$ cat src/rtl/fetch_queue.sv
// Instruction prefetch queue: owns the fetch PC, buffers ROM words with their PC+4 for decode.
// Optional build macro FETCHQ_BYPASS_EN lets a ROM word reach the outputs directly when the queue is empty.
module fetch_queue #(
  parameter int unsigned DEPTH    = 4,
  parameter logic [31:0] RESET_PC = 32'h00400000
) (
  input  logic                     clk,
  input  logic                     reset,
  output logic [31:0]              imem_addr,
  input  logic [31:0]              imem_rdata,
  input  logic                     redirect_valid,
  input  logic [31:0]              redirect_pc,
  input  logic                     deq_ready,
  output logic                     out_valid,
  output logic [31:0]              out_instruction,
  output logic [31:0]              out_pc_4,
  output logic [$clog2(DEPTH):0]   count,
  output logic                     full,
  output logic                     empty
);

  localparam int unsigned PTR_W   = $clog2(DEPTH);
  localparam int unsigned CNT_W   = PTR_W + 1;
  localparam logic [31:0] PC_STEP = 32'd4;

  typedef struct packed {
    logic [31:0] instruction;
    logic [31:0] pc_4;
  } entry_t;

  entry_t             mem [DEPTH];
  logic [PTR_W-1:0]   rd_ptr;
  logic [PTR_W-1:0]   wr_ptr;
  logic [CNT_W-1:0]   cnt_q;
  logic [31:0]        fetch_pc;

  entry_t fetched;
  entry_t head;
  logic   head_valid;
  logic   bypass;
  logic   deq;
  logic   enq;
  logic   push;
  logic   pop;

  // Handshake decode; in bypass mode a word consumed straight from the ROM never touches storage.
  always_comb begin
    fetched    = '{instruction: imem_rdata, pc_4: fetch_pc + PC_STEP};
    head       = mem[rd_ptr];
    head_valid = (cnt_q != '0);
    bypass     = 1'b0;
`ifdef FETCHQ_BYPASS_EN
    bypass = (cnt_q == '0) & ~redirect_valid;
    if (bypass) begin
      head_valid = 1'b1;
      head       = fetched;
    end
`endif
    deq  = head_valid & deq_ready & ~redirect_valid;
    enq  = ~redirect_valid & (~full | deq);
    push = enq & ~(bypass & deq);
    pop  = deq & ~bypass;
  end

  always_ff @(posedge clk) begin
    if (reset) begin
      fetch_pc <= RESET_PC;
      rd_ptr   <= '0;
      wr_ptr   <= '0;
      cnt_q    <= '0;
      for (int unsigned i = 0; i < DEPTH; i++) begin
        mem[PTR_W'(i)] <= '0;
      end
    end else if (redirect_valid) begin
      fetch_pc <= redirect_pc;
      rd_ptr   <= '0;
      wr_ptr   <= '0;
      cnt_q    <= '0;
    end else begin
      if (enq) begin
        fetch_pc <= fetch_pc + PC_STEP;
      end
      if (push) begin
        mem[wr_ptr] <= fetched;
        wr_ptr      <= wr_ptr + PTR_W'(1);
      end
      if (pop) begin
        rd_ptr <= rd_ptr + PTR_W'(1);
      end
      if (push && !pop) begin
        cnt_q <= cnt_q + CNT_W'(1);
      end else if (pop && !push) begin
        cnt_q <= cnt_q - CNT_W'(1);
      end
    end
  end

  assign imem_addr       = fetch_pc;
  assign out_valid       = head_valid;
  assign out_instruction = head.instruction;
  assign out_pc_4        = head.pc_4;
  assign count           = cnt_q;
  assign full            = (cnt_q == CNT_W'(DEPTH));
  assign empty           = (cnt_q == '0);

endmodule

$ cat config.mk
export PLATFORM = asap7
export DESIGN_NAME = fetch_queue
export DESIGN_NICKNAME = d
export VERILOG_FILES = /design/src/rtl/fetch_queue.sv
export SDC_FILE = /design/constraint.sdc
export NUM_CORES = 1
export LEC_CHECK = 0
export BUFFER_PORTS_ARGS = -buffer_cell BUFx4_ASAP7_75t_R
export CAP_MARGIN = 20
export CORE_MARGIN = 2
export CORE_UTILIZATION = 51
export CORNER = BC
export DETAILED_ROUTE_END_ITERATION = 10
export GPL_ROUTABILITY_DRIVEN = 0
export PLACE_DENSITY = 0.72
export SLEW_MARGIN = 20
export SYNTH_ARGS = -nofsm -noshare
export SYNTH_HDL_FRONTEND = slang
export SYNTH_SLANG_ARGS = --single-unit
$ cat constraint.sdc
# times in ps, capacitances in fF
create_clock -name clk -period 540 [get_ports clk]
set_clock_uncertainty 10 [all_clocks]
set_input_delay 27 -clock clk [delete_from_list [all_inputs] [get_ports clk]]
set_output_delay 27 -clock clk [all_outputs]
set_load 1 [all_outputs]
* Word level (Yosys, flattened, before mapping)
Memories as Yosys holds them, arrays and structs flattened. A register that Yosys moved wholly into a read port is not among the register bits.
Cells that the tools add are included.
W data, S select, Z words.
** Storage, ports and cells
- Register bits after elaboration :: 39
- Latch bits :: 0
- RAM bits :: 256
- Memory bits (read-only) :: 0
- Bits of input ports :: 68
- Word-level logic and storage cells :: 42
- Memories kept :: 1
** Operators by class
- Add/sub/neg operators :: 5
- $mul :: 0
- Div/mod/pow operators :: 0
- $lt $le $gt $ge :: 0
- Equal/unequal tests :: 1
- Shift-type cells :: 0
- Muxes and demuxes :: 15
- Bitwise logic cells :: 6
- Reductions and logical operators :: 10
** Memories
- mem :: depth 4, bits a word 64, read ports 1, clocked after memory_dff 1, write ports 4, line 31 : entry_t mem [DEPTH];
** Operators with widths (count)
- $mux W32 :: 2
- $mux W64 :: 1
- $reduce_or A64 Y1 :: 1
- $add A32 B3 Y32 const B :: 1
- $mux W1 :: 7
- $mux W2 :: 3
- $mux W3 :: 2
- $add A2 B1 Y2 const B :: 2
- $reduce_bool A2 Y1 :: 2
- $add A3 B1 Y3 const B :: 1
- $and A1 B1 Y1 :: 3
- $eq A3 B3 Y1 const B :: 1
- $logic_not A3 Y1 :: 1
- $reduce_bool A3 Y1 :: 1
- $sub A3 B1 Y3 const B :: 1
- $logic_and A1 B1 Y1 :: 2
- $logic_not A1 Y1 :: 2
- $not A1 Y1 :: 2
- $reduce_or A2 Y1 :: 1
- $or A1 B1 Y1 :: 1

* Longest topological paths before layout
Gate-level depths: netlist of run 1.
- Depth in word-level cells :: 11
- Gate-level depth with buffers :: 8

* Worst setup path before layout of run 1
Ideal clock, no wire load.
- Path kind :: reg-to-reg
- Start point :: register cnt_q[2], in the netlist count[2]
- End point :: memory mem[2][17] (netlist bit)
- Data arrival time :: 202.2 ps
- Required time :: 514.9 ps
- Path slack :: 312.7 ps
- Cell stages (with the launch flop) :: 9
- Period minus slack after synthesis :: 227.3 ps
- Cell sequence :: DFFHQNx1 -> INVx2 -> AND4x1 -> BUFx2 -> OR5x1 -> BUFx2 -> BUFx2 -> OAI21x1 -> OA21x2
** RTL lines
- start, declared :: line 34 : logic [CNT_W-1:0] cnt_q;
- start signal, assigned :: line 91 : cnt_q <= cnt_q + CNT_W'(1);
- start signal, assigned :: line 93 : cnt_q <= cnt_q - CNT_W'(1);
- end, declared :: line 31

==> results.txt, run 1 <==
----------------------------------------------------
[Detailed routing]
  Via-to-Cell Ratio ... 7.750
  Remaining antenna violation count ... 0
  Drt pass-1 iters ... 4
  WL/cell ... 2.335 µm
  Drt drc ... 0
  Total vias in the final route ... 16.38k
  Routed WL ... 4937 µm
  Number of DRC markers in iteration 0 ... 441

[Clock tree]
  Clock latency on the worst-skew pair ... 73 ps
  CTS tree ... done
  Root buffer cell ... BUFx4
  Clock Pin Slew Worst Setup and Hold Paths ... 12 ps
  Maximum clock insertion buffer count ... 3
  CTS buffer count ... 36
  Post-CTS Repair Setup Buffers ... 0
  Sinks on the clock net ... 297
  Resized cells post-CTS ... 0
  H-tree depth ... 2

[Die]
  Initial cell density of the core ... 51.95%
  Die extent in x ... roughly 24 µm
  Top-level port count ... 170
  Height of the die ... 24.27 µm
  Full die area ... 589.2 µm²
  Placeable core area ... a little over 400 µm²
  Number of placement rows ... 74

[Cells and area]
  Area Overhead vs Synth ... 17.87%
  Area of all placed cells without fillers ... 247.1 µm²
  # diodes ... 0
  Leading cell type in the layout, fill and taps excluded ... DFFHQNx1
  Commonest cells after routing, fill and taps aside ... DFFHQNx1, BUFx2, AO21x1
  Non-Filler Instances ... approximately 2.1k
  Final core area utilization ... 61.24%
  Layout cell share with drive strength beyond 1 ... 38.50%
  Fill cell instance count of the final layout ... approximately 2.1k
  Final #Nets ... 2,018

[Critical path]
  Largest stage delay on the critical path ... 81 ps
  Crit-path max FO ... 76
  CP required ... 503 ps
  Data arrival, critical path ... roughly 330 ps
  Cell Chain, Critical Path ... BUFx6f > OA211x2 > AO21x1 > BUFx4
  Cell with the biggest individual delay on the critical path ... DFFHQNx3
  Buf/Inv on CP ... 2
  Endpoint class of the critical path ... output pin
  Kind of cell adding the most delay to the critical path ... flip-flops
  CP Launch Type ... flop
  Worst Path Class, Setup ... reg -> out
  Startpoint of the lowest-slack register-to-register path ... count[1]

[Timing]
  Final-report hold violation count ... 0
  Worst Tran Pin Value ... 215.4 ps
  Worst-case headroom to the max-slew limit ... around a third
  Final setup margin ... between 150 and 200 ps
  Number of max-slew violations in the final report ... 0
  RSZ-0062 raised after global routing ... false
  Setup Viol. Count Final ... 0
  Fraction of the cycle the final worst path needs ... 67.72%
  Clock period minus final worst setup slack ... 365.7 ps
  Highest attainable clock frequency ... 2735 MHz
  Setup total negative slack ... 0 ps
  Final worst hold slack ... ~4.8 ps

[Placed design]
  DP Wirelength ... 3041 µm
  Cell area after placement ... 221.6 µm²
  Number of port buffers ... ~170
  Count of placed standard cells including taps ... 1,825
  Minimum setup slack after placement ... between 150 and 200 ps

[GRT]
  Total global routing track utilization ... 9.734%
  Vias in the first global route ... ~15k
  Largest net degree at the start of global routing ... 109
  Wire length of the first global-routing pass ... about 7600 µm
  Global route overflow ... 0

[Power and ir drop]
  Static leakage ... between 150 and 200 nW
  Worst vdd ir ... 2.364 mV
  Power per standard cell area ... between 7000 and 8000 mW/mm²
  Final Total Pwr ... approximately 1.8 mW

[Synthesis]
  Average instance area after synthesis ... 0.1276 µm²
  Yosys top cell area share ... 41.31%
  Syn Std Cell Area ... about 210 µm²
  Synth async-reset ratio ... 0%
  Leading area contributor after synthesis ... DFFHQNx1
  Synth warn ... 1
  Commonest register cell after synthesis ... DFFHQNx1
  Post-synthesis sequential area ratio ... 41.31%
  Gate count after technology mapping ... approximately 1.6k
  Post-synthesis cell type count ... 37
  Area contributors post-synth ... DFFHQNx1, OAI21x1, AO21x1
  Post-synthesis sequential element count ... 297
  Post-Syn Nets ... 1,711

[Job]
  MaxCap Viol Count ... 0

[Run status]
  Status ... finished clean

[Hold path]
  Worst hold path class ... in -> reg
  Hold path startpoint ... redirect_pc[22]

----------------------------------------------------
path summary, 6_finish.rpt:
| kind | cells after the start | end | slack, ps |
|---|---|---|---|
| worst max-delay path | 4 | out_pc_4[13] | 174 |
| worst min-delay path | 5 | imem_addr[22] | 5 |
| worst max register to register | 6 | mem[0][17] | 187 |
| worst min register to register | 1 | mem[3][10] | 26 |
area by class of cell:
cell class / count / area [µm²] / share of cell area (%)
clock buffers: 54 / 7.902 / 3.198
inverters: 179 / 7.859 / 3.180
multi-input cells: 1015 / 103.6 / 41.92
flip-flops and latches: 297 / 86.65 / 35.07
well taps: 148 / 4.316 / 1.747
repair buffers: 421 / 36.79 / 14.89
where the power goes:
group,switching [mW],internal [mW],total (mW),leakage (nW)
registers,0.0254,0.875,0.900,48.6
logic,0.124,0.166,0.290,101
clock network,0.292,0.357,0.648,6.57
total,0.441,1.40,1.84,157
Yosys cell counts, types with 14 or more instances:
library cell / n
XNOR2x2: 14
DFFHQNx1: 297
OA21x2: 154
AO32x1: 52
BUFx3: 19
NOR2x1: 79
NAND2x1: 87
OAI21x1: 162
OA211x2: 83
BUFx2: 128
AO21x1: 198
AND3x1: 22
INVx1: 178
OR3x1: 93
cells by family after synthesis:
| group | count (synthesis) | synth area share, % |
|---|---|---|
| buffers and inverters | 331 | 9.305 |
| AO/OA/AOI/OAI | 673 | 34.08 |
| AND/OR/NAND/NOR | 324 | 13.92 |
| flip-flops | 297 | 41.31 |
| XOR/XNOR | 18 | 1.391 |
flip-flops by register name (all words and copies together) (netlist names), named ones only:
| signal | cells |
|---|---|
| rd_ptr | 2 |
| wr_ptr | 2 |
| count | 3 |
| imem_addr | 32 |
| mem | 256 |
worst min-delay path, delay by kind of cell:
kind,cells,cell delay (ps)
AOI/OAI and AO/OA,1,12
and+or+nand+nor,1,20
buffers and inverters,3,39
what timing repair did:
| action | in CTS | in global routing |
|---|---|---|
| setup endpoints to repair | 0 | 0 |
| hold buffers | 230 | 2 |
| endpoints found under the hold margin | 164 | 2 |
metal layers:
layer / global-route usage, % / wire length (µm) / up-vias
M1: - / - / 6285
M2: 22.40 / 1861 / 8924
M3: 19.78 / 2384 / 1030
M4: 3.308 / 559 / 145
M5: 1.764 / 132 / 0
M6: 0 / 0 / 0
M7: 0 / 0 / -
Note: power is estimated with default switching activity, not from simulation.
==> run 2: changes to the inputs <==
==> constraint.sdc (replaced) <==
# times in ps, capacitances in fF
create_clock -name clk -period 380 [get_ports clk]
set_clock_uncertainty 10 [all_clocks]
set_input_delay 19 -clock clk [delete_from_list [all_inputs] [get_ports clk]]
set_output_delay 19 -clock clk [all_outputs]
set_load 1 [all_outputs]
==> results.txt, run 2 (synthesis gave the netlist of run 1 again) <==
----------------------------------------------------
[Run status]
  Status ... finished clean

[Job]
  MaxCap Viol Count ... 0

[Placed design]
  Number of port buffers ... 169
  DP Wirelength ... 3119 µm
  Cell area after placement ... 223.2 µm²
  Count of placed standard cells including taps ... 1,842

[Timing]
  Number of max-slew violations in the final report ... 0
  Fraction of the cycle the final worst path needs ... between 80% and 90%
  Final-report hold violation count ... 0
  RSZ-0062 raised after global routing ... false
  Setup Viol. Count Final ... 0
  Setup total negative slack ... 0 ps
  Worst Tran Pin Value ... 254.5 ps
  Highest attainable clock frequency ... between 3000 and 4000 MHz
  Worst-case headroom to the max-slew limit ... 20.48%
  Clock period minus final worst setup slack ... 332.5 ps

[Cells and area]
  Area of all placed cells without fillers ... 253.4 µm²
  Flip-flop count of the largest register after layout ... about 260
  # diodes ... 0
  Register containing the most flip-flops in the final layout ... mem
  Non-Filler Instances ... 2,198
  Leading cell type in the layout, fill and taps excluded ... BUFx2
  Fill cell instance count of the final layout ... 2,025
  Area Overhead vs Synth ... 20.86%
  Layout cell share with drive strength beyond 1 ... 41.02%
  Final core area utilization ... 62.79%
  Commonest cells after routing, fill and taps aside ... BUFx2, DFFHQNx1, AO21x1
  Combined flip-flop and latch cell area ... 86.65 µm²
  Final #Nets ... roughly 2.1k
  Multi-input combinational cell area ... 103.6 µm²

[Clock tree]
  Sinks on the clock net ... 297
  H-tree depth ... 2
  CTS buffer count ... 36
  Maximum clock insertion buffer count ... 3
  Post-CTS Repair Setup Buffers ... 0
  Clock latency on the worst-skew pair ... between 70 and 80 ps
  Clock Pin Slew Worst Setup and Hold Paths ... about 12 ps
  Root buffer cell ... BUFx4
  CTS tree ... done

[Die]
  Number of placement rows ... 74
  Placeable core area ... between 400 and 500 µm²
  Full die area ... 589.2 µm²
  Die extent in x ... 24.27 µm
  Initial cell density of the core ... between 50% and 60%
  Top-level port count ... 170
  Height of the die ... around 24 µm

[Hold path]
  Worst hold path class ... in -> reg

[GRT]
  Largest net degree at the start of global routing ... 96
  Total global routing track utilization ... 10.02%
  Wire length of the first global-routing pass ... 7839 µm
  Global route overflow ... 0
  Vias in the first global route ... 15.24k

[Critical path]
  Data arrival, critical path ... between 300 and 400 ps
  CP Launch Type ... flop
  Worst Path Class, Setup ... reg -> out
  Endpoint class of the critical path ... output pin
  CP required ... 351 ps
  Crit-path max FO ... 48

[Detailed routing]
  Total vias in the final route ... 16.66k
  Drt drc ... 0
  Number of DRC markers in iteration 0 ... between 300 and 400
  Routed WL ... 5056 µm
  WL/cell ... 2.300 µm
  Remaining antenna violation count ... 0
  Drt pass-1 iters ... 4
  Via-to-Cell Ratio ... 7.580

[Power and ir drop]
  Final Total Pwr ... 2.680 mW
  Worst vdd ir ... 3.292 mV
  Static leakage ... 161.9 nW
  Power per standard cell area ... 10,580 mW/mm²

----------------------------------------------------
[run 2: layer usage]
layer | vias to the layer above | global-route usage [%] | part of all wire (%) | routed length [µm]
M2 | 9063 | 22.61 | 37 | 1886
M7 | - | 0 | 0 | 0
M3 | 1001 | 20.66 | 48 | 2447
M1 | 6445 | - | - | -
M4 | 147 | 3.217 | 11 | 580
M5 | 4 | 2.154 | 2.8 | 142
M6 | 0 | 0 | 0 | 0
[run 2: area by class of cell]
| cell class | instances | area share (%) |
|---|---|---|
| inverter | 179 | 3.102 |
| multi-input combinational | 1015 | 40.89 |
| tap | 148 | 1.703 |
| sequential | 297 | 34.20 |
| clock buffer | 61 | 3.401 |
| clock inverter | 1 | 0.04028 |
| timing repair buffer | 497 | 16.67 |
[run 2: worst max-delay path, cell delays in order, from the launching register on]
cell and delay (ps):
DFFHQNx3 79, BUFx6f 37, OA211x2 41, AO21x1 16, BUFx4 19
[run 2: timing repair]
item / in CTS / in global routing
gates resized for setup: 0 / 0
hold buffers: 293 / 1
endpoints found under the hold margin: 177 / 1
[run 2: final timing paths]
| path | from | endpoint | slack (ps) | depth (start not counted) |
|---|---|---|---|---|
| worst max-delay path | flop | out_instruction[2] | 47 | 4 |
| worst min-delay path | redirect_pc[10] | imem_addr[10] | 4 | 6 |
| worst max register to register | imem_addr[2] | imem_addr[29] | 85 | 6 |
| worst min register to register | mem[3][11] | mem[3][11] | 26 | 1 |
[run 2: power by group]
group / internal (mW) / switching [mW]
Clock: 0.549 / 0.428
Combinational: 0.243 / 0.181
Sequential: 1.24 / 0.0360
[run 2: through the flow]
stage | hold WS [ps] | setup WS (ps)
floorplan | 11.62 | 152.7
global placement | 25.26 | 89.30
detailed placement | 25.32 | 86.43
CTS | 0.4150 | 59.36
global route | 0.3370 | 46.03
finish | 4.189 | 47.48
==> run 3: changes to the inputs <==
--- a/config.mk
+++ b/config.mk
@@ -7,7 +7,7 @@
 export LEC_CHECK = 0
 export BUFFER_PORTS_ARGS = -buffer_cell BUFx4_ASAP7_75t_R
 export CAP_MARGIN = 20
-export CORE_MARGIN = 2
+export CORE_MARGIN = 1.5
 export CORE_UTILIZATION = 51
 export CORNER = BC
 export DETAILED_ROUTE_END_ITERATION = 10
==> results.txt, run 3 (synthesis gave the netlist of run 1 again) <==
----------------------------------------------------
[Run status]
  Status ... complete, but fails checks
  Violations in the final reports ... max-slew violations

[Cells and area]
  Flip-flop count of the largest register after layout ... 256
  Layout cell share with drive strength beyond 1 ... 40.65%
  Register containing the most flip-flops in the final layout ... mem
  Area Overhead vs Synth ... 20.36%
  Area of all placed cells without fillers ... 252.3 µm²
  # diodes ... 0
  Leading cell type in the layout, fill and taps excluded ... BUFx2
  Final #Nets ... 2,086
  Commonest cells after routing, fill and taps aside ... BUFx2, DFFHQNx1, AO21x1

[Timing]
  Final-report hold violation count ... 0
  Worst-case headroom to the max-slew limit ... -7.243%
  Final setup margin ... 46.28 ps
  Final worst hold slack ... 4.740 ps
  Setup total negative slack ... 0 ps
  Fraction of the cycle the final worst path needs ... roughly 88%
  Setup Viol. Count Final ... 0
  Worst Tran Pin Value ... 343.2 ps
  Number of max-slew violations in the final report ... 31
  RSZ-0062 raised after global routing ... false
  Highest attainable clock frequency ... 2997 MHz
  Clock period minus final worst setup slack ... roughly 330 ps

[Clock tree]
  Resized cells post-CTS ... 0
  CTS tree ... done
  Sinks on the clock net ... 297
  Clock latency on the worst-skew pair ... slightly above 70 ps
  H-tree depth ... 2
  Root buffer cell ... BUFx4
  Clock Pin Slew Worst Setup and Hold Paths ... 13 ps
  CTS buffer count ... 36
  Post-CTS Repair Setup Buffers ... 0
  Maximum clock insertion buffer count ... 3

[Die]
  Placeable core area ... 404.6 µm²
  Initial cell density of the core ... 51.82%
  Full die area ... 541.7 µm²
  Die extent in x ... 23.27 µm
  Top-level port count ... 170
  Number of placement rows ... 74
  Height of the die ... between 20 and 25 µm

[Power and ir drop]
  Switching part of the total ... 23.90%
  Cell internal power dissipation ... 2.011 mW
  Power per standard cell area ... between 10,000 and 15,000 mW/mm²
  Final Total Pwr ... roughly 2.6 mW
  Fraction of power consumed by sequential logic ... 48.4%
  Worst vdd ir ... 3.392 mV
  Proportion of power drawn by combinational gates ... 16.0%
  Static leakage ... 161.1 nW
  Part of the total power dissipated in the clock network ... roughly 36%
  Reported net switching power ... around 630 µW

[GRT]
  Vias in the first global route ... roughly 15k
  Total global routing track utilization ... 10.88%
  Largest net degree at the start of global routing ... 103
  Global route overflow ... 0
  Wire length of the first global-routing pass ... 7767 µm

[Placed design]
  DP Wirelength ... between 3000 and 4000 µm
  Cell area after placement ... 223.1 µm²
  Minimum setup slack after placement ... between 90 and 100 ps
  Number of port buffers ... 169

[Detailed routing]
  WL/cell ... 2.278 µm
  Drt drc ... 0
  Total vias in the final route ... 16.46k
  Routed WL ... 4978 µm
  Via-to-Cell Ratio ... 7.532
  Number of DRC markers in iteration 0 ... 403
  Remaining antenna violation count ... 0
  Drt pass-1 iters ... 4

[Critical path]
  Endpoint class of the critical path ... output pin
  Worst Path Class, Setup ... reg -> out
  FF-to-FF setup slack ... about 81 ps
  R2R cell count ... 6
  Data arrival, critical path ... 305 ps
  CP required ... 351 ps
  Crit-path max FO ... 51
  CP Launch Type ... flop

[Hold path]
  Worst hold path class ... in -> reg
  Worst Hold Path Cells ... 6

[Job]
  MaxCap Viol Count ... 0

----------------------------------------------------
run 3: cell types whose count changed in the layout (fill, tap and decap cells not counted):
cell	delta
BUFx4f	-3
BUFx2	-6
BUFx6f	+2
BUFx3	-5
INVx5	-1
run 3: area by class of cell:
type | count | area, µm²
inverter | 179 | 7.859
clock buffer | 57 | 8.194
timing repair buffer | 489 | 41.73
sequential | 297 | 86.65
fill | 2073 | 152.3
multi-input combinational | 1015 | 103.6
tap | 148 | 4.316
run 3: routing by layer:
layer / vias up / GRT usage, % / routed length [µm]
M1: 6424 / - / -
M2: 8932 / 25.37 / 1887
M3: 987 / 22.69 / 2432
M4: 114 / 2.984 / 552
M5: 0 / 1.736 / 105
M6: 0 / 0 / 0
M7: - / 0 / 0
run 3: worst paths after layout:
path | from | end
worst min register to register | mem[3][10] | mem[3][10]
worst max-delay path | flop | out_instruction[11]
worst min-delay path | redirect_pc[17] | imem_addr[17]
worst max register to register | count[2] | mem[3][42]
run 3: timing repair:
item,4_1_cts,5_1_grt
endpoints found under the setup margin,0,0
hold buffers,289,0
endpoints found under the hold margin,177,0
run 3: per-stage QoR:
| stage | util, % | instances |
|---|---|---|
| 2_1_floorplan | - | 1643 |
| 3_3_place_gp | 55.14 | 1839 |
| 3_5_place_dp | 55.14 | 1839 |
| 4_1_cts | 62.37 | 2185 |
| 5_1_grt | 62.37 | 2185 |
| 6_report | 62.37 | 2185 |
run 3: power by group through the flow:
| stage | logic [mW] | registers, mW | clock network (mW) |
|---|---|---|---|
| 2_1_floorplan | 0.251 | 1.31 | 0 |
| 6_report | 0.422 | 1.28 | 0.941 |
| 3_5_place_dp | 0.360 | 1.31 | 0 |
| 3_3_place_gp | 0.359 | 1.31 | 0 |
| 5_1_grt | 0.440 | 1.28 | 0.987 |
| 4_1_cts | 0.421 | 1.28 | 0.945 |
run 3: critical path, cell delays in order (launching register included):
cell	delay, ps
DFFHQNx3	96
BUFx6f	40
OA211x2	33
AO21x1	17
BUFx4	19
